## src/rtl/sha256_spi_pkg.sv

```systemverilog
// Frame layout and host FSM encoding shared by the SPI host and the slave-side frame decode.
// Combinational helpers only; carries no state or flow control.
package sha256_spi_pkg;

   localparam int FRAME_W  = 16;
   localparam int ADDR_W   = 7;
   localparam int DATA_W   = 8;
   localparam int RW_BIT   = 15;
   localparam int ADDR_MSB = 14;
   localparam int ADDR_LSB = 8;

   typedef enum logic [2:0] {
      IDLE,
      SETUP,
      SHIFT,
      HOLD,
      GAP
   } spi_state_t;

   function automatic logic [FRAME_W-1:0] pack_frame(
      input logic              wr,
      input logic [ADDR_W-1:0] addr,
      input logic [DATA_W-1:0] data
   );
      logic [FRAME_W-1:0] f;
      f                    = '0;
      f[RW_BIT]            = wr;
      f[ADDR_MSB:ADDR_LSB] = addr;
      f[ADDR_LSB-1:0]      = data;
      return f;
   endfunction

endpackage

```

## src/rtl/sha256_spi_sck_gen.sv

```systemverilog
// SCK generator: half-period counter, registered SCK (idle high), fall/rise strobes and terminal count.
// Strobes flag the edge on which SCK changes; no backpressure, counting simply stops when en drops.
module sha256_spi_sck_gen #(
   parameter int CLK_DIV = 8
) (
   input  logic clk,
   input  logic rst_n,
   input  logic en,
   input  logic toggle,
   output logic sck,
   output logic tc,
   output logic fall,
   output logic rise
);

   localparam int CW = (CLK_DIV > 1) ? $clog2(CLK_DIV) : 1;
   localparam logic [CW-1:0] CNT_MAX = CW'(CLK_DIV - 1);

   logic [CW-1:0] cnt;

   assign tc   = en && (cnt == CNT_MAX);
   assign fall = tc && toggle && sck;
   assign rise = tc && toggle && !sck;

   always_ff @(posedge clk or negedge rst_n) begin
      if (!rst_n) begin
         cnt <= '0;
         sck <= 1'b1;
      end else if (!en) begin
         cnt <= '0;
         sck <= 1'b1;
      end else begin
         cnt <= tc ? '0 : cnt + CW'(1);
         if (tc && toggle) begin
            sck <= ~sck;
         end
      end
   end

endmodule

```

## src/rtl/sha256_spi_host.sv

```systemverilog
// SPI mode-3 master issuing one 16-bit R/W/addr/data frame per accepted request, returning the MISO word.
// 34*CLK_DIV cycles from acceptance to o_rvalid; requests are dropped while o_busy is high.
module sha256_spi_host
   import sha256_spi_pkg::*;
#(
   parameter int CLK_DIV = 8,
   parameter int SS_GAP  = 4
) (
   input  logic               i_clk,
   input  logic               i_rst_n,
   input  logic               i_req,
   input  logic               i_wr,
   input  logic [ADDR_W-1:0]  i_addr,
   input  logic [DATA_W-1:0]  i_wdata,
   output logic               o_busy,
   output logic               o_rvalid,
   output logic [FRAME_W-1:0] o_rdata,
   output logic               o_sck,
   output logic               o_ss_n,
   output logic               o_mosi,
   input  logic               i_miso
);

   // The slave sees SCK through a 3-flop synchroniser, so a half-period shorter than 4 is unsafe.
   if (CLK_DIV < 4) begin : g_div_chk
      $error("sha256_spi_host: CLK_DIV must be at least 4");
   end
   if (SS_GAP < 1) begin : g_gap_chk
      $error("sha256_spi_host: SS_GAP must be at least 1");
   end

   localparam int GW = $clog2(SS_GAP + 1);
   localparam logic [GW-1:0] GAP_MAX = GW'(SS_GAP - 1);

   spi_state_t         state;
   logic [FRAME_W-1:0] tx_sr;
   logic [FRAME_W-1:0] rx_sr;
   logic [3:0]         bit_cnt;
   logic [GW-1:0]      gap_cnt;

   logic gen_en;
   logic gen_tog;
   logic sck_tc;
   logic sck_fall;
   logic sck_rise;
   logic last_half;

   // bit_cnt counts rises and wraps to 0 on the 16th; SCK high with a zero count is the final high half.
   assign last_half = (state == SHIFT) && o_sck && (bit_cnt == 4'd0);
   assign gen_en    = (state == SETUP) || (state == SHIFT) || (state == HOLD);
   assign gen_tog   = (state == SETUP) || ((state == SHIFT) && !last_half);

   sha256_spi_sck_gen #(
      .CLK_DIV(CLK_DIV)
   ) u_sck_gen (
      .clk    (i_clk),
      .rst_n  (i_rst_n),
      .en     (gen_en),
      .toggle (gen_tog),
      .sck    (o_sck),
      .tc     (sck_tc),
      .fall   (sck_fall),
      .rise   (sck_rise)
   );

   always_ff @(posedge i_clk or negedge i_rst_n) begin
      if (!i_rst_n) begin
         state    <= IDLE;
         tx_sr    <= '0;
         rx_sr    <= '0;
         bit_cnt  <= '0;
         gap_cnt  <= '0;
         o_busy   <= 1'b0;
         o_rvalid <= 1'b0;
         o_rdata  <= '0;
         o_ss_n   <= 1'b1;
         o_mosi   <= 1'b0;
      end else begin
         o_rvalid <= 1'b0;
         case (state)
            IDLE: begin
               if (i_req) begin
                  tx_sr   <= pack_frame(i_wr, i_addr, i_wdata);
                  bit_cnt <= '0;
                  o_busy  <= 1'b1;
                  o_ss_n  <= 1'b0;
                  state   <= SETUP;
               end
            end
            SETUP: begin
               if (sck_tc) begin
                  state <= SHIFT;
               end
            end
            SHIFT: begin
               if (sck_rise) begin
                  rx_sr   <= {rx_sr[FRAME_W-2:0], i_miso};
                  bit_cnt <= (bit_cnt == 4'd15) ? 4'd0 : bit_cnt + 4'd1;
               end
               if (sck_tc && last_half) begin
                  state <= HOLD;
               end
            end
            HOLD: begin
               if (sck_tc) begin
                  o_ss_n   <= 1'b1;
                  o_rdata  <= rx_sr;
                  o_rvalid <= 1'b1;
                  o_mosi   <= 1'b0;
                  gap_cnt  <= '0;
                  state    <= GAP;
               end
            end
            GAP: begin
               if (gap_cnt == GAP_MAX) begin
                  gap_cnt <= '0;
                  o_busy  <= 1'b0;
                  state   <= IDLE;
               end else begin
                  gap_cnt <= gap_cnt + GW'(1);
               end
            end
            default: state <= IDLE;
         endcase
         // Leading (falling) edge launches the next MOSI bit.
         if (sck_fall) begin
            o_mosi <= tx_sr[FRAME_W-1];
            tx_sr  <= {tx_sr[FRAME_W-2:0], 1'b0};
         end
      end
   end

endmodule

```

## config.mk

```make
export PLATFORM = asap7
export DESIGN_NAME = sha256_spi_host
export DESIGN_NICKNAME = d
export VERILOG_FILES = /design/src/rtl/sha256_spi_pkg.sv /design/src/rtl/sha256_spi_sck_gen.sv /design/src/rtl/sha256_spi_host.sv
export SDC_FILE = /design/constraint.sdc
export NUM_CORES = 1
export LEC_CHECK = 0
export CORE_ASPECT_RATIO = 1.25
export CORE_MARGIN = 1
export CORE_UTILIZATION = 35
export CORNER = BC
export CTS_BUF_LIST = BUFx16f_ASAP7_75t_R
export CTS_CLUSTER_DIAMETER = 50
export CTS_CLUSTER_SIZE = 20
export DETAILED_ROUTE_END_ITERATION = 10
export DONT_BUFFER_PORTS = 1
export HOLD_SLACK_MARGIN = 12.0
export PLACE_DENSITY_LB_ADDON = 0.3
export SETUP_SLACK_MARGIN = 30.0
export SYNTH_ARGS = -nofsm -noshare
export SYNTH_HDL_FRONTEND = slang
export SYNTH_SLANG_ARGS = --single-unit
```

## constraint.sdc

```tcl
# times in ps, capacitances in fF
create_clock -name i_clk -period 450 [get_ports i_clk]
set_input_delay 22.5 -clock i_clk [delete_from_list [all_inputs] [get_ports i_clk]]
set_output_delay 22.5 -clock i_clk [all_outputs]
set_load 2 [all_outputs]
```

## asap7_excerpts/config.mk

```make
# From asap7/config.mk (excerpt)
# The design's config.mk overrides what is set with ?=.
export DONT_USE_CELLS          = *x1p*_ASAP7* *xp*_ASAP7*
export DONT_USE_CELLS          += SDF* ICG*
export MIN_ROUTING_LAYER       ?= M2
export MIN_CLK_ROUTING_LAYER   ?= M4
export MAX_ROUTING_LAYER       ?= M7
```

## asap7_excerpts/tech.lef

```lef
# From asap7/lef/asap7_tech_1x_201209.lef (excerpt)
LAYER M1
  TYPE ROUTING ;
  DIRECTION VERTICAL ;
  PITCH 0.036 ;
  WIDTH 0.018 ;
END M1
LAYER M2
  TYPE ROUTING ;
  DIRECTION HORIZONTAL ;
  WIDTH 0.018 ;
  PITCH 0.045 0.036 ;
END M2
LAYER M3
  TYPE ROUTING ;
  DIRECTION VERTICAL ;
  PITCH 0.036 ;
  WIDTH 0.018 ;
END M3
LAYER M4
  TYPE ROUTING ;
  DIRECTION HORIZONTAL ;
  PITCH 0.048 ;
  WIDTH 0.024 ;
END M4
LAYER M5
  TYPE ROUTING ;
  DIRECTION VERTICAL ;
  PITCH 0.048 ;
  WIDTH 0.024 ;
END M5
LAYER M6
  TYPE ROUTING ;
  DIRECTION HORIZONTAL ;
  PITCH 0.064 ;
  WIDTH 0.032 ;
END M6
LAYER M7
  TYPE ROUTING ;
  DIRECTION VERTICAL ;
  PITCH 0.064 ;
  WIDTH 0.032 ;
  TYPE ROUTING ;
  DIRECTION VERTICAL ;
END M7
# From asap7/lef/asap7sc7p5t_28_R_1x_220121a.lef (excerpt)
SITE asap7sc7p5t
  CLASS CORE ;
  SIZE 0.054 BY 0.270 ;
END asap7sc7p5t
```

## asap7_excerpts/setRC.tcl

```tcl
# From asap7/setRC.tcl (excerpt)
# kohm/um and fF/um, for estimates until the routed wires are extracted.
set_layer_rc -layer M2 -resistance 4.62311E-02 -capacitance 1.84542E-01
set_layer_rc -layer M3 -resistance 3.63251E-02 -capacitance 1.53955E-01
set_layer_rc -layer M4 -resistance 2.03083E-02 -capacitance 1.89434E-01
set_layer_rc -layer M5 -resistance 1.93005E-02 -capacitance 1.71593E-01
set_layer_rc -layer M6 -resistance 1.18619E-02 -capacitance 1.76146E-01
set_layer_rc -layer M7 -resistance 1.25311E-02 -capacitance 1.47030E-01
set_wire_rc -signal -resistance 3.23151E-02 -capacitance 1.73323E-01
set_wire_rc -clock -resistance 5.13971E-02 -capacitance 1.44549E-01
```

## asap7_excerpts/cells.lib

```liberty
/* An excerpt, not the whole library; the values are those that the flow read. Cells: for some kinds
   of gate, the type with the most instances after synthesis of the first run. Some cells of the
   worst setup path after synthesis of the first run are included. Delay tables are given for some
   arcs of that path. The other tables are samples, cut to their first index points. All files have
   the units and conditions of the first. Other cells, attributes and tables are omitted. */
/* asap7/lib/NLDM/asap7sc7p5t_INVBUF_RVT_FF_nldm_220122.lib.gz */
library (asap7sc7p5t_INVBUF_RVT_FF_nldm_211120) {
  delay_model : table_lookup;
  capacitive_load_unit (1,ff);
  leakage_power_unit : "1pW";
  time_unit : "1ps";
  voltage_unit : "1V";
  nom_temperature : 0;
  nom_voltage : 0.77;
  operating_conditions (PVT_0P77V_0C) {
    process : 1;
    temperature : 0;
    voltage : 0.77;
  }
  lu_table_template (delay_template_7x7_x1) {
    variable_1 : input_net_transition;
    variable_2 : total_output_net_capacitance;
  }
  cell (BUFx6f_ASAP7_75t_R) {
    area : 0.1458;
    pin (Y) {
      direction : output;
      function : "A";
      timing () {
        related_pin : "A";
        timing_sense : positive_unate;
        timing_type : combinational;
        cell_rise (delay_template_7x7_x1) {
          index_1 ("5, 10, 20, 40, 80, 160, 320");
          index_2 ("2.88, 5.76, 11.52, 23.04, 46.08, 92.16, 184.32");
          values ( \
            "11.1796, 12.8783, 15.8158, 21.211, 31.6714, 52.4367, 93.878", \
            "12.7552, 14.4453, 17.3573, 22.7503, 33.1754, 54.0266, 95.4381", \
            "15.2904, 17.0001, 19.9247, 25.3504, 35.7968, 56.5456, 97.9057", \
            "18.7636, 20.5212, 23.5191, 28.9429, 39.4394, 60.216, 101.649", \
            "23.2679, 25.1298, 28.2278, 33.6601, 44.03, 64.9119, 106.453", \
            "28.7549, 30.8306, 34.1025, 39.6278, 50.11, 70.8639, 112.367", \
            "34.8474, 37.2272, 40.9109, 46.8083, 57.3144, 77.7961, 119.399" \
          );
        }
      }
    }
    pin (A) {
      direction : input;
      capacitance : 1.33316;
    }
  }
  cell (INVx1_ASAP7_75t_R) {
    area : 0.04374;
    leakage_power () {
      value : 32.6162;
    }
    pin (Y) {
      direction : output;
      function : "!A";
    }
    pin (A) {
      direction : input;
      capacitance : 0.683716;
    }
  }
}
/* asap7/lib/NLDM/asap7sc7p5t_OA_RVT_FF_nldm_211120.lib.gz */
library (asap7sc7p5t_OA_RVT_FF_nldm_211120) {
  cell (OA21x2_ASAP7_75t_R) {
    area : 0.10206;
    leakage_power () {
      value : 118.393;
    }
    pin (Y) {
      direction : output;
      function : "(A1 * B) + (A2 * B)";
    }
    pin (A1) {
      direction : input;
      capacitance : 0.618357;
    }
    pin (A2) {
      direction : input;
      capacitance : 0.64849;
    }
    pin (B) {
      direction : input;
      capacitance : 0.636321;
    }
  }
}
/* asap7/lib/NLDM/asap7sc7p5t_SEQ_RVT_FF_nldm_220123.lib */
library (asap7sc7p5t_SEQ_RVT_FF_nldm_220123) {
  lu_table_template (delay_template_7x7) {
    variable_1 : input_net_transition;
    variable_2 : total_output_net_capacitance;
  }
  power_lut_template (passive_power_template_7x1) {
    variable_1 : input_transition_time;
  }
  cell (DFFASRHQNx1_ASAP7_75t_R) {
    area : 0.37908;
    leakage_power () {
      value : 190.671;
    }
    pin (QN) {
      direction : output;
      function : "IQN";
      timing () {
        related_pin : "CLK";
        timing_sense : non_unate;
        timing_type : rising_edge;
        cell_fall (delay_template_7x7) {
          index_1 ("5, 10, 20, 40, 80, 160, 320");
          index_2 ("0.72, 1.44, 2.88, 5.76, 11.52, 23.04, 46.08");
          values ( \
            "36.5224, 40.4407, 46.7566, 56.3899, 71.9257, 99.6584, 153.253", \
            "38.0546, 41.9779, 48.2945, 57.9249, 73.4601, 101.169, 154.744", \
            "40.8568, 44.7739, 51.0991, 60.73, 76.2625, 103.966, 157.508", \
            "45.0069, 48.9207, 55.2367, 64.8754, 80.4174, 108.155, 161.747", \
            "50.5199, 54.4289, 60.7485, 70.3828, 85.9414, 113.695, 167.257", \
            "57.7569, 61.6462, 67.9493, 77.5765, 93.1119, 120.851, 174.49", \
            "66.8251, 70.6945, 76.9778, 86.5942, 102.135, 129.85, 183.41" \
          );
        }
      }
    }
    pin (CLK) {
      direction : input;
      capacitance : 0.503152;
      internal_power () {
        when : "(!D * !RESETN * !SETN * !QN)";
        rise_power (passive_power_template_7x1) {
          index_1 ("5, 10, 20");
          values ( \
            "0.3345, 0.32966, 0.324972" \
          );
        }
      }
    }
    pin (D) {
      direction : input;
      capacitance : 0.623429;
    }
    pin (RESETN) {
      direction : input;
      capacitance : 0.802909;
    }
    pin (SETN) {
      direction : input;
      capacitance : 1.16446;
    }
    ff (IQN,IQNN) {
      clear : "!SETN";
      clocked_on : "CLK";
      next_state : "!D";
      preset : "!RESETN";
    }
  }
}
```

After elaboration in Yosys (flattened, before gate mapping)
Index checks and enable logic that the tools add are counted.
{"block": "totals", "ff_bits": 66, "latchBits": 0, "ram_bits": 0, "romBits": 0, "input_bits": 20, "output_inout_bits": 21, "n_memories": 0}
{"block": "classes", "n_addsub": 3, "multipliers": 0, "n_div": 0, "order_cmp": 0, "eq_ne": 14, "n_shift": 0, "muxes": 31, "bitwise": 1, "n_reduce_logical": 32}
{"cell": "$mux W16", "n": 3}
{"cell": "$mux W3", "n": 9}
{"cell": "$reduce_bool A2 Y1", "n": 8}
{"cell": "$pmux W3 S5", "n": 1}
{"cell": "$mux W4", "n": 3}
{"cell": "$ne A2 B2 Y1 const B", "n": 6}
{"cell": "$mux W1", "n": 11}
{"cell": "$reduce_and A2 Y1", "n": 5}
{"cell": "$eq A3 B2 Y1 const B", "n": 3}
{"cell": "$reduce_and A3 Y1", "n": 3}
{"cell": "$logic_and A1 B1 Y1", "n": 8}
{"cell": "$pmux W4 S2", "n": 1}
{"cell": "$add A3 B1 Y3 const B", "n": 2}
{"cell": "$eq A3 B3 Y1 const B", "n": 2}
{"cell": "$pmux W3 S2", "n": 1}
{"cell": "$reduce_and A5 Y1", "n": 1}
{"cell": "$add A4 B1 Y4 const B", "n": 1}
{"cell": "$eq A4 B4 Y1 const B", "n": 1}
{"cell": "$logic_not A4 Y1", "n": 1}
{"cell": "$pmux W1 S2", "n": 2}
{"cell": "$eq A3 B1 Y1 const B", "n": 1}
{"cell": "$logic_not A3 Y1", "n": 1}
{"cell": "$logic_or A1 B1 Y1", "n": 3}
{"cell": "$logic_not A1 Y1", "n": 2}
{"cell": "other kinds (2)", "n": 2}

Logic depth before layout (Yosys ltp)
Gate-level depths: netlist of the first run.
{"block": "logic_depth", "depth_word": 10, "ltp_mapped": 7}

Modules after synthesis
From an unflattened synthesis of the first run, not the netlist that was laid out.
{"block": "hier_totals", "cells_unflattened": 292, "hier_area_um2": 46.248}
{"mod": "sha256_spi_host", "instances": 1, "cells_each": 271, "area_per_inst_um2": 42.967, "seq_area_each_um2": 23.503}
{"mod": "sha256_spi_sck_gen", "instances": 1, "cells_each": 21, "area_per_inst_um2": 3.280, "seq_area_each_um2": 1.516}

Worst setup path before layout of the first run
OpenSTA, ideal clock, no wires.
{"block": "synth_path", "kind": "register to register", "startpoint": "reg u_sck_gen.cnt[0]", "endpoint": "reg tx_sr[12]", "setup_ps": 14.6, "t_arrival_ps": 186.4, "path_slack_ps": 248.9, "stages_incl_launch_ff": 7, "path_buffers": 2, "cell_sequence": "DFFASRHQNx1 -> OR3x2 -> OR3x1 -> BUFx6f -> AOI21x1 -> BUFx6f -> OA21x2"}
{"block": "synth_between", "elab_chain_cells": 6, "elab_cells_between_ends": 8, "cone_classes": "eq/ne: 1; mux: 1; reduce/logical: 6"}
{"item": "start, declared", "line_no": "sha256_spi_sck_gen.sv:19", "rtl": "logic [CW-1:0] cnt;"}
{"item": "start signal, assigned", "line_no": "sha256_spi_sck_gen.sv:33", "rtl": "cnt <= tc ? '0 : cnt + CW'(1);"}
{"item": "$eq A3 B3 Y1 *", "line_no": "sha256_spi_sck_gen.sv:21", "rtl": "assign tc = en && (cnt == CNT_MAX);"}
{"item": "$logic_and A1 B1 Y1 *", "line_no": "sha256_spi_sck_gen.sv:21"}
{"item": "$logic_and A1 B1 Y1 * (2 in a row)", "line_no": "sha256_spi_sck_gen.sv:22", "rtl": "assign fall = tc && toggle && sck;"}
{"item": "$reduce_bool A2 Y1 (no source line)"}
{"item": "$reduce_and A2 Y1 (no source line)"}
{"item": "end signal, assigned", "line_no": "sha256_spi_host.sv:83", "rtl": "tx_sr <= pack_frame(i_wr, i_addr, i_wdata);"}
{"item": "end signal, assigned", "line_no": "sha256_spi_host.sv:128", "rtl": "tx_sr <= {tx_sr[FRAME_W-2:0], 1'b0};"}
{"item": "end, declared", "line_no": "sha256_spi_host.sv:36", "rtl": "logic [FRAME_W-1:0] tx_sr;"}
Mark *: on every way between the ends. The rest lies on a longest branch, timed or not.
A chain may end at the register's enable or synchronous reset.

Final worst setup path of the first run
{"block": "layout_path", "startpoint": "reg state[2]", "endpoint": "reg tx_sr[4]"}
{"block": "layout_between", "elab_chain_cells": 10, "elab_cells_between_ends": 18, "cone_classes": "eq/ne: 3; mux: 1; reduce/logical: 14"}
{"item": "start, declared", "line_no": "sha256_spi_host.sv:35", "rtl": "spi_state_t state;"}
{"item": "start signal, assigned", "line_no": "sha256_spi_host.sv:68", "rtl": "state <= IDLE;"}
{"item": "start signal, assigned", "line_no": "sha256_spi_host.sv:87", "rtl": "state <= SETUP;"}
{"item": "start signal, assigned", "line_no": "sha256_spi_host.sv:92", "rtl": "state <= SHIFT;"}
{"item": "$eq A3 B2 Y1", "line_no": "sha256_spi_host.sv:49, sha256_spi_host.sv:50, sha256_spi_host.sv:51"}
{"item": "$logic_and A1 B1 Y1 (2 in a row)", "line_no": "sha256_spi_host.sv:49", "rtl": "assign last_half = (state == SHIFT) && o_sck && (bit_cnt == 4'd0);"}
{"item": "$logic_not A1 Y1", "line_no": "sha256_spi_host.sv:51", "rtl": "assign gen_tog = (state == SETUP) || ((state == SHIFT) && !last_half);"}
{"item": "$logic_and A1 B1 Y1", "line_no": "sha256_spi_host.sv:51"}
{"item": "$logic_or A1 B1 Y1", "line_no": "sha256_spi_host.sv:51"}
{"item": "$logic_and A1 B1 Y1 (2 in a row)", "line_no": "sha256_spi_sck_gen.sv:22"}
{"item": "$reduce_bool A2 Y1 (no source line)"}
{"item": "$reduce_and A2 Y1 (no source line)"}
Several ways; a longest one is shown, not always the timed one.

The excerpt's cells in the synthesized netlist of the first run
{"lib_cell": "DFFASRHQNx1", "n": 66, "total_area_um2": 25.019}
{"lib_cell": "INVx1", "n": 42, "total_area_um2": 1.837}
{"lib_cell": "OA21x2", "n": 35, "total_area_um2": 3.572}
{"lib_cell": "BUFx6f", "n": 2, "total_area_um2": 0.292}
{"lib_cell": "other types (26)", "n": 176, "total_area_um2": 19.129}
{"lib_cell": "all cells", "n": 321, "total_area_um2": 49.849}

Slew, load and delay along the worst setup path after synthesis of the first run
OpenSTA, ideal clock, no wires.
{"block": "synth_path_start", "kind": "register to register", "launch_clk_at_ps": 0.0}
{"lib_cell": "DFFASRHQNx1", "pins": "CLK -> QN", "edges": "rise -> fall", "input_slew_ps": 0.0, "fanout": 5, "output_load_fF": 4.77, "arc_delay_ps": 51.5}
{"lib_cell": "OR3x2", "pins": "B -> Y", "edges": "fall -> fall", "input_slew_ps": 35.8, "fanout": 6, "output_load_fF": 3.77, "arc_delay_ps": 34.9}
{"lib_cell": "OR3x1", "pins": "C -> Y", "edges": "fall -> fall", "input_slew_ps": 16.5, "fanout": 1, "output_load_fF": 1.33, "arc_delay_ps": 23.9}
{"lib_cell": "BUFx6f", "pins": "A -> Y", "edges": "fall -> fall", "input_slew_ps": 11.9, "fanout": 8, "output_load_fF": 7.36, "arc_delay_ps": 16.3}
{"lib_cell": "AOI21x1", "pins": "B -> Y", "edges": "fall -> rise", "input_slew_ps": 9.7, "fanout": 8, "output_load_fF": 5.60, "arc_delay_ps": 21.6}
{"lib_cell": "BUFx6f", "pins": "A -> Y", "edges": "rise -> rise", "input_slew_ps": 41.0, "fanout": 10, "output_load_fF": 7.80, "arc_delay_ps": 21.7}
{"lib_cell": "OA21x2", "pins": "A1 -> Y", "edges": "rise -> rise", "input_slew_ps": 12.1, "fanout": 1, "output_load_fF": 0.62, "arc_delay_ps": 16.4}
{"block": "synth_capture", "t_arrival_ps": 186.4, "t_required_ps": 435.4, "path_slack_ps": 248.9}

==> out/results.tsv, run 1 <==
stage	metric	value	unit
outcome	result of the run	complete, no violations	
place	post-place setup slack	168	ps
worst_setup_path	worst path required time	472	ps
timing	setup violation total in the final timing report	0	
min_path	endpoint of the worst hold-timing path	tx_sr[2]$_DFFE_PN0P_	
timing	ratio of final minimum period to clock period	63.5	%
cts	H-tree levels	3	
worst_setup_path	worst reg2reg path depth	4	
die	area of the core	141	um2
pwr	leakage power figure	0.0277	uW
run	max capacitance violation total	0	
min_path	Hold Path Cell Cnt	3	
die	Die Area	194	um2
route	vias after detailed routing	2977	
worst_setup_path	Cell Chain, Critical Path	INVx1, OR3x1, AOI21x1, OA21x2	
synthesis	fraction of synthesized cell area taken by the top area cell type	50.2	%
worst_setup_path	arrival time at the worst endpoint	308	ps
synthesis	summed instance area of the synthesized netlist	49.8	um2
final_layout	fraction of layout cells with a size suffix above 1	29.5	%
final_layout	number of diodes added for antenna fixing	0	
place	placed wire-length estimate after detailed placement	539	um
route	post-route DRC violation count	0	
worst_setup_path	reg-to-reg slack, setup	164	ps
grt	global-route wire length before repair	1340	um
worst_setup_path	reg-to-reg startpoint	state[2]$_DFFE_PN0P_	
synthesis	Avg Synthesized Cell Area	0.155	um2
synthesis	gate count after technology mapping	321	
synthesis	post-synthesis async set-or-reset flop share	100	%
worst_setup_path	cell family contributing the most delay on the critical path	compound AO/OA/AOI/OAI gates	
synthesis	proportion of synthesized chip area in sequential cells	50.2	%
cts	number of sinks driven by the clock tree	66	
timing	worst-margin pin slew	226	ps
synthesis	register bit count reported by yosys	66	
timing	number of failing hold endpoints at the final stage	0	
worst_setup_path	number of buffer and inverter stages on the critical path	1	
pwr	P per Cell Area	11700	nW/um2
timing	shortest clock period the worst path allows after layout	286	ps
timing	largest clock skew in the final design	2.86	ps
worst_setup_path	critical path class	flop to flop	
route	DR WL/cell	1.63	um
cts	CTS Hold Bufs	14	
die	top-level I/O count	41	
die	die width	12.7	um
timing	count of pins over their slew limit	0	
cts	TritonCTS buffer count	9	
final_layout	Area Growth Syn to Fin	16.6	%
synthesis	library cell occupying the most area in the post-synthesis netlist	DFFASRHQNx1_ASAP7_75t_R	
worst_setup_path	launching element type of the critical path	flop	
grt	aggregate global-route resource usage	5.35	%
grt	global route total overflow	0	
cts	Longest Clk Path Bufs	2	
synthesis	Yosys Warn Count	1	
die	number of cell rows	49	
min_path	class of the most critical hold timing path	input pin to flop	
cts	root buffer cell	BUFx16f_ASAP7_75t_R	
worst_setup_path	endpoint type of the worst setup path	flop	
route	number of antenna-violating nets in the routed design	0	
route	total wire length after detailed routing	806	um
final_layout	count of nets after finishing	413	
place	final weighted congestion in routability-driven placement	0.534	
timing	RSZ-0062 raised after global routing	no	
die	starting density of the core	35.4	%
synthesis	ys flop type	DFFASRHQNx1_ASAP7_75t_R	
worst_setup_path	destination of the worst register-to-register timing path	tx_sr[4]$_DFFE_PN0P_	
final_layout	number of inserted filler cells in the final layout	684	
die	Die Span Y	15.3	um
cts	clock latency reported for the late side of the worst-skew pair	37	ps
cts	clock-pin transition on the worst setup and hold timing paths	8	ps
worst_setup_path	highest cell delay on the worst timing path	73	ps
timing	worst relative slew slack	29.3	%
synthesis	Cell variety after synth	30	
route	detailed-route vias per instance	6.01	
cts	post-CTS setup-driven buffer insertion count	0	
timing	highest clock rate	3500	MHz
worst_setup_path	maximum fanout along the worst path	17	
place	number of port buffers	0	
cts	count of instances resized after the clock tree is built	0	
min_path	worst hold start	i_wdata[2]	
synthesis	top area cells in the synthesized netlist	DFFASRHQNx1_ASAP7_75t_R (50%), AO211x2_ASAP7_75t_R (8.0%), OA21x2_ASAP7_75t_R (7.2%), AND2x2_ASAP7_75t_R (4.7%), AO21x1_ASAP7_75t_R (4.4%)	
timing	setup_tns	0	ps
route	number of design-rule violations left by the first detailed-router iteration	89	
synthesis	most frequent cells after synthesis	DFFASRHQNx1_ASAP7_75t_R (66), INVx1_ASAP7_75t_R (42), OA21x2_ASAP7_75t_R (35)	
route	total iterations of the first detailed-routing run	2	
grt	largest net degree at the start of global routing	67	
timing	final worst slack	164	ps
synthesis	most frequently used cell type in the post-synthesis netlist	DFFASRHQNx1_ASAP7_75t_R	
pwr	worst IR drop on VDD	0.00494	V
cts	clock tree from TritonCTS	built	
grt	via count of the first global-routing pass	2838	
worst_setup_path	crit path max-delay cell type	AOI21x1_ASAP7_75t_R	
==> sequential cells by signal, summed over array words and instances, names as in the netlist <==
register and cells:
bit_cnt 4, gap_cnt 3, o_busy 1, o_mosi 1, o_rdata 16, o_rvalid 1
o_ss_n 1, rx_sr 16, state 3, tx_sr 16, u_sck_gen.cnt 3, u_sck_gen.sck 1
==> per-layer routing <==
layer  global-route usage (%)  part of all wire [%]  vias up  routed length [um]
M7                          0                     0        -                   0
M6                          0                     0        0                   0
M5                       2.24                   4.0        0                  32
M4                       2.10                   7.9       29                  64
M3                       10.7                    49      115                 395
M2                       11.2                    39     1691                 314
M1                          -                     -     1142                   -
==> worst min-delay path, delay by kind of cell <==
family	cells	cell delay (ps)
AND/OR/NAND/NOR	1	12
AO/OA/AOI/OAI	2	27
==> report_power, final <==
group | switching, uW | internal, uW | leakage [uW]
logic | 89.3 | 78.2 | 0.0177
clock network | 99.1 | 185 | 0.00313
registers | 24.6 | 201 | 0.00690
total | 213 | 464 | 0.0277
==> how the worst max path moves through the flow <==
stage,end,slack [ps],cells after the start,from
detailed placement,tx_sr[4]$_DFFE_PN0P_,168,4,state[2]$_DFFE_PN0P_
CTS,tx_sr[3]$_DFFE_PN0P_,165,4,state[2]$_DFFE_PN0P_
global placement,tx_sr[4]$_DFFE_PN0P_,170,4,state[2]$_DFFE_PN0P_
finish,tx_sr[4]$_DFFE_PN0P_,164,4,state[2]$_DFFE_PN0P_
global route,tx_sr[8]$_DFFE_PN0P_,152,4,state[2]$_DFFE_PN0P_
floorplan,tx_sr[12]$_DFFE_PN0P_,249,6,u_sck_gen.cnt[0]$_DFF_PN0_
==> cell families after synthesis <==
logic type | Yosys count | share of synthesized area [%]
AO/OA/AOI/OAI | 107 | 26.7
AND/OR/NAND/NOR | 83 | 15.0
flip-flops | 66 | 50.2
buffers and inverters | 62 | 7.37
XOR/XNOR | 1 | 0.322
adder cells (fa/ha/maj) | 1 | 0.263
other | 1 | 0.0877
==> area by class of cell <==
type	instances	area (um2)	share of cell area, %
Multi-Input combinational cell	192	21.1	36.3
Sequential cell	66	25.0	43.1
Inverter	44	1.97	3.39
Tie cell	66	2.89	4.97
Clock buffer	9	2.89	4.97
Timing Repair Buffer	14	1.02	1.76
Clock inverter	6	0.350	0.602
Tap cell	98	2.86	4.92
==> metrics by stage <==
stage	hold slack (ps)	util, %	area, um2	instances	total power [uW]
2_1_floorplan	-3.29	-	52.7	386	377
3_3_place_gp	10.4	38.3	53.8	466	383
3_5_place_dp	9.71	38.3	53.8	466	385
4_1_cts	12.0	41.3	58.1	495	681
5_1_grt	12.5	41.3	58.1	495	700
6_report	13.2	41.3	58.1	495	677
==> cells in the final DEF, fill, tap and decap left out, types with 14 or more instances in the layout <==
cell	instances
AND2x2_ASAP7_75t_R	27
AO21x1_ASAP7_75t_R	25
OA21x2_ASAP7_75t_R	35
DFFASRHQNx1_ASAP7_75t_R	66
BUFx2_ASAP7_75t_R	14
TIEHIx1_ASAP7_75t_R	66
AOI21x1_ASAP7_75t_R	18
AO211x2_ASAP7_75t_R	17
INVx1_ASAP7_75t_R	44
NAND2x1_ASAP7_75t_R	21
Note: power is estimated with default switching activity, not from simulation.
==> inputs of run 2 (changes only) <==
==> constraint.sdc (replaced) <==
# times in ps, capacitances in fF
create_clock -name i_clk -period 260 [get_ports i_clk]
set_input_delay 13 -clock i_clk [delete_from_list [all_inputs] [get_ports i_clk]]
set_output_delay 13 -clock i_clk [all_outputs]
set_load 2 [all_outputs]
==> out/results.tsv, run 2 (synthesized netlist as in run 1, its figures left out) <==
stage	metric	value	unit
outcome	result of the run	complete, no violations	
final_layout	end-of-flow core utilization	42.4	%
final_layout	number of diodes added for antenna fixing	0	
die	die width	12.7	um
run	max capacitance violation total	0	
place	number of port buffers	0	
final_layout	Area Growth Syn to Fin	19.8	%
place	final weighted congestion in routability-driven placement	0.509	
worst_setup_path	critical path class	flop to flop	
grt	global route total overflow	0	
timing	count of pins over their slew limit	0	
timing	number of failing hold endpoints at the final stage	0	
pwr	leakage power figure	0.0292	uW
worst_setup_path	endpoint type of the worst setup path	flop	
die	number of cell rows	49	
final_layout	count of nets after finishing	433	
pwr	portion of total power attributed to the clock network	41.4	%
route	vias after detailed routing	3067	
grt	via count of the first global-routing pass	3012	
die	top-level I/O count	41	
cts	TritonCTS buffer count	9	
final_layout	largest registers ranked by flip-flop count	o_rdata: 16 flops, rx_sr: 16 flops, tx_sr: 16 flops	
pwr	Combinational Power Share	26.4	%
grt	largest net degree at the start of global routing	67	
timing	ratio of final minimum period to clock period	86.0	%
timing	largest clock skew in the final design	2.63	ps
route	number of antenna-violating nets in the routed design	0	
cts	clock-pin transition on the worst setup and hold timing paths	9	ps
timing	worst relative slew slack	26.2	%
timing	highest clock rate	4470	MHz
die	area of the core	141	um2
place	placed wire-length estimate after detailed placement	569	um
route	total wire length after detailed routing	836	um
final_layout	fraction of layout cells with a size suffix above 1	33.0	%
final_layout	number of inserted filler cells in the final layout	696	
cts	number of sinks driven by the clock tree	66	
worst_setup_path	worst path required time	281	ps
final_layout	most frequent cells in the layout	DFFASRHQNx1_ASAP7_75t_R (66), TIEHIx1_ASAP7_75t_R (66), INVx1_ASAP7_75t_R (45)	
worst_setup_path	maximum fanout along the worst path	35	
worst_setup_path	Cell Chain, Critical Path	OR3x2, OR4x2, INVx3, OA21x2	
cts	clock latency reported for the late side of the worst-skew pair	36	ps
worst_setup_path	arrival time at the worst endpoint	244	ps
die	Die Area	194	um2
die	Die Span Y	15.3	um
timing	RSZ-0062 raised after global routing	no	
grt	global-route wire length before repair	1400	um
route	number of design-rule violations left by the first detailed-router iteration	55	
pwr	P per Cell Area	19900	nW/um2
cts	Longest Clk Path Bufs	2	
cts	H-tree levels	3	
timing	worst-margin pin slew	236	ps
cts	root buffer cell	BUFx16f_ASAP7_75t_R	
timing	final worst slack	36.4	ps
pwr	fraction of power spent switching nets	31.5	%
timing	shortest clock period the worst path allows after layout	224	ps
pwr	switching power	375	uW
route	DR WL/cell	1.62	um
timing	setup violation total in the final timing report	0	
route	detailed-route vias per instance	5.94	
route	post-route DRC violation count	0	
worst_setup_path	launching element type of the critical path	flop	
pwr	Internal Pwr Total	816	uW
cts	clock tree from TritonCTS	built	
worst_setup_path	highest cell delay on the worst timing path	55	ps
worst_setup_path	crit path max-delay cell type	DFFASRHQNx1_ASAP7_75t_R	
pwr	worst IR drop on VDD	0.00628	V
die	starting density of the core	35.4	%
pwr	proportion of power drawn by flip-flops and latches	32.2	%
route	total iterations of the first detailed-routing run	2	
grt	aggregate global-route resource usage	5.59	%
timing	setup_tns	0	ps
place	post-place setup slack	43.2	ps
min_path	class of the most critical hold timing path	input pin to flop	
-- run 2: cell types whose count changed in the layout (fill, tap and decap cells not counted) --
cell,before,now
INVx3_ASAP7_75t_R,1,2
BUFx3_ASAP7_75t_R,0,8
BUFx2_ASAP7_75t_R,14,26
AND4x1_ASAP7_75t_R,4,3
AND4x2_ASAP7_75t_R,0,1
INVx4_ASAP7_75t_R,1,0
INVx1_ASAP7_75t_R,44,45
-- run 2: repair_timing --
| action | CTS | global route |
|---|---|---|
| hold endpoints to repair | 85 | 0 |
| setup buffers | 0 | 0 |
| resized for setup | 0 | 1 |
| endpoints found under the setup margin | 0 | 1 |
| hold buffers | 26 | 0 |
-- run 2: stage by stage --
| step | hold slack, ps | area [um2] | power [uW] | cells |
|---|---|---|---|---|
| 3_5_place_dp | 4.08 | 54.5 | 679 | 474 |
| 4_1_cts | 12.5 | 59.7 | 1200 | 516 |
| 3_3_place_gp | 4.03 | 54.5 | 675 | 474 |
| 6_report | 13.7 | 59.7 | 1190 | 516 |
| 5_1_grt | 15.1 | 59.7 | 1230 | 516 |
| 2_1_floorplan | -12.8 | 52.7 | 652 | 386 |
-- run 2: power by group through the flow --
stage	Combinational (uW)	Sequential, uW	Clock [uW]
2_1_floorplan	272	380	0
3_3_place_gp	288	386	0
3_5_place_dp	291	388	0
4_1_cts	315	384	497
5_1_grt	332	387	509
6_report	314	384	493
-- run 2: critical path: cells and delay by family (launching register included) --
family | cells | cell delay, ps
simple gates | 2 | 79
flops | 1 | 55
buf+inv | 1 | 32
compound gates | 1 | 27
-- run 2: worst paths after layout --
path | from | end | slack, ps | depth (start not counted)
worst max-delay path | u_sck_gen.cnt[0]$_DFF_PN0_ | o_rdata[11]$_DFFE_PN0P_ | 36 | 4
worst min-delay path | i_wdata[0] | tx_sr[0]$_DFFE_PN0P_ | 14 | 5
worst max register to register | u_sck_gen.cnt[0]$_DFF_PN0_ | o_rdata[11]$_DFFE_PN0P_ | 36 | 4
worst min register to register | rx_sr[15]$_DFFE_PN0P_ | rx_sr[15]$_DFFE_PN0P_ | 41 | 1
max in group asynchronous | i_rst_n | o_ss_n$_DFFE_PN1P_ | 148 | 1
min in group asynchronous | i_rst_n | rx_sr[5]$_DFFE_PN0P_ | 17 | 1
-- run 2: per-layer routing --
layer  vias to the layer above  global-route usage, %  wire, um
M1                        1183                      -         -
M2                        1729                   11.6       317
M3                         128                   11.6       420
M4                          27                   2.08        73
M5                           0                   1.92        25
M6                           0                      0         0
M7                           -                      0         0
-- run 2: cell type report --
| cell class | count | area [um2] | area share [%] |
|---|---|---|---|
| Sequential cell | 66 | 25.0 | 41.9 |
| Multi-Input combinational cell | 192 | 21.1 | 35.4 |
| Clock buffer | 9 | 2.89 | 4.83 |
| Tie cell | 66 | 2.89 | 4.83 |
| Tap cell | 98 | 2.86 | 4.79 |
| Timing Repair Buffer | 34 | 2.60 | 4.35 |
| Inverter | 44 | 1.97 | 3.30 |
| Clock inverter | 7 | 0.379 | 0.635 |
==> inputs of run 3 (changes only) <==
--- a/config.mk
+++ b/config.mk
@@ -19,4 +19,6 @@
 export SETUP_SLACK_MARGIN = 30.0
 export SYNTH_ARGS = -nofsm -noshare
 export SYNTH_HDL_FRONTEND = slang
+export SYNTH_HIERARCHICAL = 1
+export SYNTH_MINIMUM_KEEP_SIZE = 0
 export SYNTH_SLANG_ARGS = --single-unit
==> out/results.tsv, run 3 <==
stage	metric	value	unit
cts	clock-pin transition on the worst setup and hold timing paths	9	ps
final_layout	number of inserted filler cells in the final layout	640	
cts	number of sinks driven by the clock tree	66	
synthesis	Avg Synthesized Cell Area	0.158	um2
grt	via count of the first global-routing pass	2833	
pwr	proportion of power drawn by flip-flops and latches	38.1	%
timing	final worst slack	28.8	ps
route	M2 layer wirelength in the final routing	295	um
route	M3 routed WL	413	um
pwr	Combinational Power Share	32.6	%
timing	number of failing hold endpoints at the final stage	0	
synthesis	simple-gate portion of the synthesized area	17.6	%
min_path	class of the most critical hold timing path	input pin to flop	
synthesis	gate count after technology mapping	292	
synthesis	fraction of synthesized cell area taken by the top area cell type	54.1	%
pwr	leakage power figure	0.0305	uW
die	top-level I/O count	41	
final_layout	fraction of layout cells with a size suffix above 1	34.7	%
place	post-place setup slack	13.2	ps
pwr	portion of total power attributed to the clock network	29.3	%
route	number of design-rule violations left by the first detailed-router iteration	75	
pwr	fraction of power spent switching nets	32.6	%
route	M4 routed wirelength	50	um
cts	Longest Clk Path Bufs	2	
grt	global route total overflow	0	
worst_setup_path	critical path class	flop to flop	
die	die width	12.3	um
route	uppermost layer routed	M5	
route	total iterations of the first detailed-routing run	3	
timing	setup_tns	0	ps
die	area of the core	130	um2
place	placed instance area	51.0	um2
die	Die Span Y	14.9	um
final_layout	largest registers ranked by flip-flop count	o_rdata: 16 flops, rx_sr: 16 flops, tx_sr: 16 flops	
timing	worst-margin pin slew	216	ps
synthesis	top area cells in the synthesized netlist	DFFASRHQNx1_ASAP7_75t_R (54%), AOI21x1_ASAP7_75t_R (7.8%), NAND2x1_ASAP7_75t_R (6.4%), OA211x2_ASAP7_75t_R (4.3%), AND2x2_ASAP7_75t_R (4.2%)	
min_path	worst hold start	i_miso	
place	final weighted congestion in routability-driven placement	0.508	
final_layout	number of diodes added for antenna fixing	0	
synthesis	main combinational cell family by area after synthesis	compound AO/OA/AOI/OAI gates	
pwr	P per Cell Area	28900	nW/um2
synthesis	proportion of synthesized chip area in sequential cells	54.1	%
synthesis	post-synthesis async set-or-reset flop share	100	%
synthesis	summed instance area of the synthesized netlist	46.2	um2
worst_setup_path	arrival time at the worst endpoint	252	ps
synthesis	library cell occupying the most area in the post-synthesis netlist	DFFASRHQNx1_ASAP7_75t_R	
timing	worst relative slew slack	32.6	%
cts	root buffer cell	BUFx16f_ASAP7_75t_R	
synthesis	register bit count reported by yosys	66	
grt	global-route wire length before repair	1330	um
synthesis	ys flop type	DFFASRHQNx1_ASAP7_75t_R	
worst_setup_path	worst path required time	281	ps
synthesis	Yosys Warn Count	33	
final_layout	Area Growth Syn to Fin	27.4	%
synthesis	Cell variety after synth	30	
route	post-route DRC violation count	0	
synthesis	post-synthesis compound-gate area fraction	19.6	%
worst_setup_path	worst reg2reg path depth	8	
synthesis	XOR/XNOR Fraction of Synth Area	0.347	%
cts	clock tree from TritonCTS	built	
worst_setup_path	maximum fanout along the worst path	17	
final_layout	most frequent cells in the layout	DFFASRHQNx1_ASAP7_75t_R (66), TIEHIx1_ASAP7_75t_R (66), BUFx2_ASAP7_75t_R (39)	
timing	shortest clock period the worst path allows after layout	231	ps
pwr	worst IR drop on VDD	0.00850	V
outcome	result of the run	complete, no violations	
pwr	switching power	555	uW
route	detailed-route vias per instance	5.93	
timing	count of pins over their slew limit	0	
final_layout	finished layout cell area	58.9	um2
grt	aggregate global-route resource usage	5.65	%
final_layout	multi-input gate area in the final layout	17.8	um2
route	number of antenna-violating nets in the routed design	0	
synthesis	synthesized-area fraction occupied by adder cells	0	%
worst_setup_path	reg-to-reg startpoint	u_sck_gen/sck$_DFFE_PN1P_	
route	vias after detailed routing	3017	
timing	setup violation total in the final timing report	0	
pwr	Internal Pwr Total	1150	uW
timing	Final Hold Slack	12.7	ps
route	total wire length after detailed routing	797	um
worst_setup_path	launching element type of the critical path	flop	
final_layout	sequential cell area	25.0	um2
die	starting density of the core	35.7	%
synthesis	most frequently used cell type in the post-synthesis netlist	DFFASRHQNx1_ASAP7_75t_R	
grt	largest net degree at the start of global routing	67	
place	number of port buffers	0	
worst_setup_path	Setup crit start	u_sck_gen/sck$_DFFE_PN1P_	
cts	TritonCTS buffer count	9	
synthesis	most frequent cells after synthesis	DFFASRHQNx1_ASAP7_75t_R (66), INVx1_ASAP7_75t_R (35), NAND2x1_ASAP7_75t_R (34)	
route	DR WL/cell	1.57	um
timing	RSZ-0062 raised after global routing	yes	
timing	ratio of final minimum period to clock period	88.9	%
die	Die Area	182	um2
timing	highest clock rate	4330	MHz
place	placed wire-length estimate after detailed placement	521	um
min_path	Hold Path Cell Cnt	4	
cts	H-tree levels	3	
worst_setup_path	endpoint type of the worst setup path	flop	
final_layout	count of nets after finishing	430	
cts	clock latency reported for the late side of the worst-skew pair	37	ps
run	max capacitance violation total	0	
timing	largest clock skew in the final design	3.25	ps
die	number of cell rows	47	
[run 3: cell count changes in the layout (fill, tap and decap cells not counted), moves of 9 or more]
cell and delta:
AO21x1_ASAP7_75t_R -18, OA21x2_ASAP7_75t_R -18, AO211x2_ASAP7_75t_R -17, OA211x2_ASAP7_75t_R +17
AOI21x1_ASAP7_75t_R +13, BUFx2_ASAP7_75t_R +13, NAND2x1_ASAP7_75t_R +13, INVx1_ASAP7_75t_R -9
[run 3: final timing paths]
kind	to	slack (ps)
min in group asynchronous	tx_sr[5]$_DFFE_PN0P_	21
worst max register to register	o_mosi$_DFFE_PN0P_	29
max in group asynchronous	o_ss_n$_DFFE_PN1P_	166
worst min-delay path	rx_sr[0]$_DFFE_PN0P_	13
worst min register to register	tx_sr[4]$_DFFE_PN0P_	37
worst max-delay path	o_mosi$_DFFE_PN0P_	29
[run 3: final cells by class]
cell class	instances	area share (%)
multi-input combinational	170	30.3
timing repair buffer	59	9.03
sequential	66	42.5
clock inverter	7	0.767
clock buffer	9	4.90
tap	94	4.65
inverter	38	2.97
tie	66	4.90
[run 3: through the flow]
stage / power, uW / cells / utilization, %
global placement: 1140 / 443 / 39.3
floorplan: 1120 / 356 / -
global route: 1760 / 509 / 45.5
CTS: 1700 / 505 / 44.9
detailed placement: 1140 / 443 / 39.3
finish: 1700 / 509 / 45.5
[run 3: cell families (layout without fill, tap and decap cells)]
kind of cell | count (synthesis) | after routing
buffers and inverters | 54 | 113
DFF | 66 | 66
other | 2 | 66
AOI/OAI and AO/OA | 81 | 81
and+or+nand+nor | 88 | 88
xor gates and xnor gates | 1 | 1
[run 3: power groups by stage]
stage                     combinational, uW  sequential (uW)  clock (uW)
after floorplan                         484              637           0
after global placement                  481              658           0
after detailed placement                484              660           0
after CTS                               538              652         506
after global routing                    583              658         520
final                                   555              649         500
[run 3: critical path: stages, from the launching register on]
cell and delay [ps]:
DFFASRHQNx1_ASAP7_75t_R 46, INVx1_ASAP7_75t_R 13, AND5x1_ASAP7_75t_R 33, INVx1_ASAP7_75t_R 7, AO21x2_ASAP7_75t_R 20, AND5x2_ASAP7_75t_R 25
BUFx4f_ASAP7_75t_R 21, OR3x1_ASAP7_75t_R 30, OAI21x1_ASAP7_75t_R 6
[run 3: layer usage]
layer | vias up | GRT usage (%)
M1 | 1137 | -
M2 | 1717 | 12.0
M3 | 122 | 11.3
M4 | 41 | 1.72
M5 | 0 | 2.69
M6 | 0 | 0
M7 | - | 0
[run 3: timing repair]
item	4_1_cts	5_1_grt
pin swaps	6	4
hold endpoints to repair	84	0
setup buffers	7	4
endpoints found under the setup margin	37	35
gates cloned	1	0
hold buffers	38	0
resized for setup	3	4
